--- src/rtl/uart_pkg.sv ---
// Shared UART constants: default divisors (50 MHz system clock) and the
// oversample-phase width helper used by the baud generators.
package uart_pkg;

  localparam int CLK_HZ      = 50_000_000;
  localparam int OVS_DEFAULT = 16;

  // Period = int + 1 + frac/16 clk cycles per oversample tick.
  localparam logic [15:0] DIV_115200_INT  = 16'd26;
  localparam logic [3:0]  DIV_115200_FRAC = 4'd2;
  localparam logic [15:0] DIV_9600_INT    = 16'd324;
  localparam logic [3:0]  DIV_9600_FRAC   = 4'd8;

  function automatic int phase_w(input int ovs);
    return (ovs <= 2) ? 1 : $clog2(ovs);
  endfunction

endpackage

--- src/rtl/frac_accum.sv ---
// First-order fractional accumulator: each step adds inc modulo 2^FRAC_W and
// registers the overflow as carry.
module frac_accum #(
  parameter int FRAC_W = 4
) (
  input  logic              clk,
  input  logic              rst,
  input  logic              clr,
  input  logic              step,
  input  logic [FRAC_W-1:0] inc,
  output logic [FRAC_W-1:0] acc,
  output logic              carry
);

  always_ff @(posedge clk or negedge rst) begin
    if (!rst) begin
      acc   <= '0;
      carry <= 1'b0;
    end else if (clr) begin
      acc   <= '0;
      carry <= 1'b0;
    end else if (step) begin
      {carry, acc} <= {1'b0, acc} + {1'b0, inc};
    end
  end

endmodule

--- src/rtl/baud_gen_frac.sv ---
// Fractional baud generator: oversample tick from an int.frac divisor, plus
// mid-bit / bit-boundary strobes, phase and legacy br square wave.
module baud_gen_frac
  import uart_pkg::*;
#(
  parameter int                DIV_W    = 16,
  parameter int                FRAC_W   = 4,
  parameter int                OVS      = OVS_DEFAULT,
  parameter logic [DIV_W-1:0]  DEF_INT  = 16'd26,
  parameter logic [FRAC_W-1:0] DEF_FRAC = 4'd0,
  localparam int               PH_W     = phase_w(OVS)
) (
  input  logic              clk,
  input  logic              rst,
  input  logic              en,
  input  logic [DIV_W-1:0]  div_int,
  input  logic [FRAC_W-1:0] div_frac,
  input  logic              div_load,
  output logic              os_tick,
  output logic              mid_tick,
  output logic              bit_tick,
  output logic              br,
  output logic [PH_W-1:0]   os_phase
);

  logic [DIV_W-1:0]  sh_int, act_int, nxt_int;
  logic [FRAC_W-1:0] sh_frac, act_frac, nxt_frac;
  logic [DIV_W:0]    cnt, lim;
  logic [FRAC_W-1:0] acc;
  logic              carry, wrap;

  // A load on the same edge as a tick must reach the next period directly.
  assign nxt_int  = div_load ? div_int  : sh_int;
  assign nxt_frac = div_load ? div_frac : sh_frac;
  assign lim      = {1'b0, act_int} + {{DIV_W{1'b0}}, carry};
  assign wrap     = en && (cnt == lim);

  always_ff @(posedge clk or negedge rst) begin
    if (!rst) begin
      sh_int  <= DEF_INT;
      sh_frac <= DEF_FRAC;
    end else if (div_load) begin
      sh_int  <= div_int;
      sh_frac <= div_frac;
    end
  end

  // Active divisor only changes at a period boundary or while idle.
  always_ff @(posedge clk or negedge rst) begin
    if (!rst) begin
      act_int  <= DEF_INT;
      act_frac <= DEF_FRAC;
    end else if (!en || wrap) begin
      act_int  <= nxt_int;
      act_frac <= nxt_frac;
    end
  end

  frac_accum #(.FRAC_W(FRAC_W)) u_accum (
    .clk   (clk),
    .rst   (rst),
    .clr   (!en),
    .step  (wrap),
    .inc   (act_frac),
    .acc   (acc),
    .carry (carry)
  );

  always_ff @(posedge clk or negedge rst) begin
    if (!rst) begin
      cnt      <= '0;
      os_phase <= '0;
      os_tick  <= 1'b0;
      mid_tick <= 1'b0;
      bit_tick <= 1'b0;
      br       <= 1'b0;
    end else if (!en) begin
      cnt      <= '0;
      os_phase <= '0;
      os_tick  <= 1'b0;
      mid_tick <= 1'b0;
      bit_tick <= 1'b0;
    end else if (wrap) begin
      cnt      <= '0;
      os_phase <= os_phase + PH_W'(1);
      os_tick  <= 1'b1;
      mid_tick <= (os_phase == PH_W'(OVS/2 - 1));
      bit_tick <= (os_phase == PH_W'(OVS - 1));
      if (os_phase == PH_W'(OVS - 1)) br <= ~br;
    end else begin
      cnt      <= cnt + (DIV_W+1)'(1);
      os_tick  <= 1'b0;
      mid_tick <= 1'b0;
      bit_tick <= 1'b0;
    end
  end

  logic unused;
  assign unused = ^acc;

endmodule

--- config.mk ---
export PLATFORM = ihp-sg13g2
export DESIGN_NAME = baud_gen_frac
export DESIGN_NICKNAME = d
export VERILOG_FILES = /design/src/rtl/uart_pkg.sv /design/src/rtl/frac_accum.sv /design/src/rtl/baud_gen_frac.sv
export SDC_FILE = /design/constraint.sdc
export NUM_CORES = 1
export LEC_CHECK = 0
export BUFFER_PORTS_ARGS = -buffer_cell sg13g2_buf_2
export CAP_MARGIN = 20
export CORE_MARGIN = 22
export CORE_UTILIZATION = 40
export CTS_CLUSTER_DIAMETER = 100
export DETAILED_ROUTE_END_ITERATION = 8
export SYNTH_ARGS = -nofsm -noshare
export SYNTH_HDL_FRONTEND = slang
export SYNTH_SLANG_ARGS = --single-unit
--- constraint.sdc ---
create_clock -name clk -period 1.8 [get_ports clk]
set_input_delay 0.09 -clock clk [delete_from_list [all_inputs] [get_ports clk]]
set_output_delay 0.09 -clock clk [all_outputs]
set_load 0.005 [all_outputs]
==> out/qor.yml, run 1 <==
p_leak_nw: 541.5
peakVddDrop_v: 0.01130
synthXorXnorAreaFrac_pct: 7.921
drt_wl_total_um: 10320
finClkSkew_ns: 0.005576
worstSetupStartpointType: "flip-flop"
critical_path_buf_inv_count: 2
relSlewSlack_pct: 90.71
grt_max_degree: 17
synth_warnings: 1
layout_min_cycle_time_ns: 1.752
synth_nets: 346
avgSynthCellArea_um2: 19.92
worstPathCellList: "or2_2 > or4_1 > xor2_1 > nand3b_1 > a221oi_1 > buf_1 > a21o_2 > buf_8 > mux2_1"
port_buffers: 31
grt_overflow: 0
ant_nets: 0
synth_top_area_share_pct: 53.47
power.density_nw_per_um2: 470.4
dp.cells: 383
dp_hpwl_um: 7550
n_antenna_cell: 0
netlist_area_um2: 6414
synth_cell_types: 30
worst_pin_slew_ns: 0.2329
final_max_slew_viol_count: 0
dieArea_um2: 29110
whs_ns: 0.06363
clk_pin_slew_ns: 0.03
worstPathArrival_ns: 1.97
synthSimpleGateAreaFrac_pct: 16.95
min_period_over_period_pct: 97.32
ys_ff_latch: 70
synth_comb_area_leader: "simple AND/OR/NAND/NOR gates"
routedWlPerCell_um: 23.02
insertion_delay_ns: 0.34
drv_cap: 0
synth_compound_area_share_pct: 3.619
instances_no_fill: 448
setup-violations-final: 0
rsz0062_at_grt: "true"
drv_fanout: 1
grt_pass1_vias: 2781
clock_tree.buffer_depth: 2
gp_congestion: 0.4798
vias_per_cell: 5.871
rrSetupSlack_ns: 0.05
cts_buffers: 17
worstSetupPathType: "flip-flop to flip-flop"
die_width_um: 170.6
initial_utilization_pct: 40.73
rows: 33
yosys.area.top_type: "dfrbpq_1"
cp_max_fo: 7
io_pins: 32
fin_util_pct: 50.17
core_um2: 15750
max_stage_delay_ns: 0.26
dr.pass1.iters: 4
cts_tree: "built"
num_vias: 2630
cts_root_buf: "buf_4"
slowest_stage: "or4_1"
violations: "max-fanout violations"
critPathCaptureType: "flip-flop"
die_h_um: 170.6
cp_data_required_time_ns: 2.02
synthMuxAreaShare_pct: 14.71
hp-class: "input pin to flip-flop"
final_nets: 464
antenna_found_initial: 0
fmax_ghz: 0.5708
place_ws_ns: -0.03153
fillers: 883
hold_viol: 0
drc_errors: 0
ys_seq_area_share_pct: 53.47
htree_levels: 4
clock_sinks: 70
synth_cells: 322
status: "finished, violations left"
first_iter_violations: 70
layout-drive-gt1-share_pct: 16.29
syn_to_final_growth_pct: 23.17
final_common_cell: "dfrbpq_1"
n_tap_cell: 0
grt_usage_pct: 5.053
layout_setup_ws_ns: 0.04820
mostFrequentLayoutCells: "dfrbpq_1, mux2_1, buf_1"
synthTopCellsByArea: "dfrbpq_1, mux2_1, xnor2_1"
grt_pass1_wl_um: 16530
crit_family: "simple AND/OR/NAND/NOR gates"
[through the flow]
step | total power [W] | setup TNS (ns) | area (um^2)
6_report | 0.003716 | 0 | 7900
5_1_grt | 0.003850 | -0.5585 | 7900
4_1_cts | 0.003723 | 0 | 7693
3_5_place_dp | 0.002573 | -0.06675 | 6898
3_3_place_gp | 0.002568 | 0 | 6898
2_1_floorplan | 0.002467 | 0 | 6414
[final cells by class]
class                      instances  area, um^2  share of cell area, %
inverter                          15       81.65                  1.034
clock inverter                    10       54.43                 0.6890
multi-input combinational        227        2792                  35.35
sequential                        70        3438                  43.52
clock buffer                      17       391.9                  4.961
timing repair buffer             109        1141                  14.45
[cell usage after synthesis (all sizes together)]
cell and count:
nor4 2, xnor2 20, nand3 13, nand3b 5, nand2 16, mux2 52
inv 15, and4 3, nand4 7, a22oi 4, dfrbpq 70, nand2b 1
nor3 9, or3 4, buf 10, and3 2, or2 4, a21oi 6
a221oi 5, a21o 2, o21ai 4, nor2 37, xor2 15, nor2b 4
and2 9, or4 3
[kinds of logic after synthesis]
family / count (synthesis)
multiplexers: 52
XOR/XNOR: 35
AND/OR/NAND/NOR: 119
AO/OA/AOI/OAI: 21
buffers and inverters: 25
flip-flops: 70
[sequential cells by signal, summed over array words and instances, names as in the netlist]
register / count
act_int: 16
br: 1
u_accum.carry: 1
bit_tick: 1
os_phase: 4
mid_tick: 1
cnt: 17
os_tick: 1
sh_int: 16
u_accum.acc: 4
act_frac: 4
sh_frac: 4
[power by group]
part           internal (W)  switching, W  total, W
clock network      0.000686      0.000428   0.00111
registers           0.00222     0.0000533   0.00228
logic              0.000188      0.000137  0.000325
[per-layer routing]
| layer | part of all wire, % | wire length, um | vias up | global-route usage [%] |
|---|---|---|---|---|
| Metal1 | - | - | 1418 | - |
| Metal2 | 55 | 5710 | 1190 | 12.46 |
| Metal3 | 44 | 4553 | 22 | 8.239 |
| Metal4 | 0.49 | 51 | 0 | 0 |
| Metal5 | 0 | 0 | - | 0 |
[worst min-delay path: cells and delay by family]
kind	cells	cell delay, ns
simple gates	1	0.08
mux	1	0.10
buf+inv	1	0.09
[timing repair]
| action | 4_1_cts | 5_1_grt |
|---|---|---|
| endpoints found under the setup margin | 17 | 37 |
| gates resized for setup | 3 | 19 |
| hold buffers | 21 | 0 |
| pin swaps | 0 | 12 |
| setup buffers | 0 | 17 |
| endpoints found under the hold margin | 24 | 0 |
| cloned | 0 | 0 |
[worst paths after layout]
| path | startpoint | end | cells past startpoint |
|---|---|---|---|
| max | act_int[4] | act_int[8] | 9 |
| min | en | os_phase[3] | 3 |
| max reg2reg | act_int[4] | act_int[8] | 9 |
| min reg2reg | br | br | 1 |
| max in group asynchronous | rst | sh_int[10] | 4 |
| min in group asynchronous | rst | u_accum.acc[0] | 2 |
Power figures use the tool's default switching activity.
==> run 2, diff against run 1 <==
Settings changed: HOLD_SLACK_MARGIN from default to 0.15.
==> out/qor.yml, run 2 (synthesis results as in run 1) <==
insertion_delay_ns: 0.34
die_h_um: 170.6
p_clk_share_pct: 29.9
gp_congestion: 0.4798
core_um2: 15750
critical_path_buf_inv_count: 2
grt_pass1_wl_um: 16730
worstPathCellList: "or2_2 > or4_1 > xor2_1 > nand3b_1 > a221oi_1 > buf_1 > a21o_2 > buf_8 > mux2_1"
first_iter_violations: 65
cts_buffers: 17
htree_levels: 4
io_pins: 32
slowest_stage: "or4_1"
clock_sinks: 70
worstSetupPathType: "flip-flop to flip-flop"
antenna_found_initial: 0
n_antenna_cell: 0
relSlewSlack_pct: 90.95
switching_share_pct: 16.66
cp_max_fo: 7
mostFrequentLayoutCells: "dfrbpq_1, mux2_1, buf_1"
final_common_cell: "dfrbpq_1"
regMostFlops: "cnt"
switchingPower_w: 0.0006213
dr.pass1.iters: 4
instances_no_fill: 453
reg_top3: "cnt x17, act_int x16, sh_int x16"
dieArea_um2: 29110
p_seq_share_pct: 61.0
hold_viol: 0
largest_register_ffs: 17
power.density_nw_per_um2: 467.2
vias_per_cell: 5.832
combPwrFrac_pct: 9.0
max_stage_delay_ns: 0.26
drv_fanout: 1
dp.cells: 383
ant_nets: 0
grt_usage_pct: 5.112
regArea_um2: 3438
worst-path-stages: 9
num_vias: 2642
drt_wl_total_um: 10450
min_period_over_period_pct: 97.70
hold-path-cell-count: 3
final_nets: 469
port_buffers: 31
layout_min_cycle_time_ns: 1.759
grt_pass1_vias: 2792
cts_root_buf: "buf_4"
rsz0062_at_grt: "true"
fillers: 880
final_max_slew_viol_count: 0
finClkSkew_ns: 0.005606
drc_errors: 0
layout-drive-gt1-share_pct: 16.11
dp_hpwl_um: 7550
cts_tree: "built"
worstSetupStartpointType: "flip-flop"
status: "finished, violations left"
placed_area_um2: 6898
grt_overflow: 0
hp-class: "input pin to flip-flop"
fmax_ghz: 0.5686
violations: "max-fanout violations"
p_leak_nw: 537.6
drv_cap: 0
peakVddDrop_v: 0.01138
clock_tree.buffer_depth: 2
worst_pin_slew_ns: 0.2270
rows: 33
worstPathArrival_ns: 1.98
grt_max_degree: 17
finalPower_w: 0.003729
worst_r2r_path_depth: 9
setup-violations-final: 0
syn_to_final_growth_pct: 24.44
finalInstanceArea_um2: 7982
initial_utilization_pct: 40.73
critPathCaptureType: "flip-flop"
n_tap_cell: 0
crit_family: "simple AND/OR/NAND/NOR gates"
die_width_um: 170.6
routedWlPerCell_um: 23.07
p_int_w: 0.003107
multi_input_area_um2: 2792
clk_pin_slew_ns: 0.03
cp_data_required_time_ns: 2.02
run 2: changes by cell type in the layout (fill, tap and decap cells not counted), sizes merged:
cell and change:
dlygate4sd3 +5
run 2: final timing paths:
| path | from | endpoint | slack [ns] |
|---|---|---|---|
| setup / recovery | act_int[4] | act_int[8] | 0.04 |
| hold / removal | div_load | act_int[1] | 0.16 |
| setup reg to reg | act_int[4] | act_int[8] | 0.04 |
| hold reg to reg | br | br | 0.28 |
| max in group asynchronous | rst | sh_int[10] | 0.88 |
| min in group asynchronous | rst | u_accum.acc[0] | 0.38 |
run 2: metrics by stage:
| stage | util, % | TNS (ns) | hold WS [ns] | setup slack [ns] |
|---|---|---|---|---|
| final | 50.69 | 0 | 0.1618 | 0.04139 |
| after global routing | 50.69 | -0.5589 | 0.1584 | -0.04808 |
| after CTS | 49.37 | 0 | 0.1568 | 0.01037 |
| after detailed placement | 43.81 | -0.06675 | 0.2756 | -0.03153 |
| after global placement | 43.81 | 0 | 0.2713 | 0.01782 |
| after floorplan | - | 0 | 0.1870 | 0.1375 |
run 2: repair_timing:
action,CTS,global route
pin swaps,0,12
setup buffers,0,17
hold buffers,26,0
endpoints found under the setup margin,17,37
resized for setup,3,19
endpoints found under the hold margin,55,0
run 2: power groups by stage:
stage	Combinational, W	Sequential, W	Clock (W)
floorplan	0.000187	0.00228	0
global placement	0.000278	0.00229	0
detailed placement	0.000281	0.00229	0
CTS	0.000323	0.00227	0.00114
global route	0.000367	0.00229	0.00121
finish	0.000337	0.00228	0.00112
run 2: final cells by class:
class | count | area share [%]
flip-flops and latches | 70 | 43.08
multi-input cells | 227 | 34.99
repair buffers | 114 | 15.32
clock buffers | 17 | 4.910
inverters | 15 | 1.023
clock inverters | 10 | 0.6820
run 2: layer usage:
layer	wire length [um]	GRT usage, %
Metal2	5879	12.76
Metal3	4533	8.215
Metal4	39	0
Metal5	0	0
run 2: worst register-to-register path: cells and delay by family, from the launching register on:
kind | cells | stage delay, ns
simple gates | 3 | 0.57
compound gates | 2 | 0.40
buf+inv | 2 | 0.24
flops | 1 | 0.19
mux | 1 | 0.16
xor+xnor | 1 | 0.09
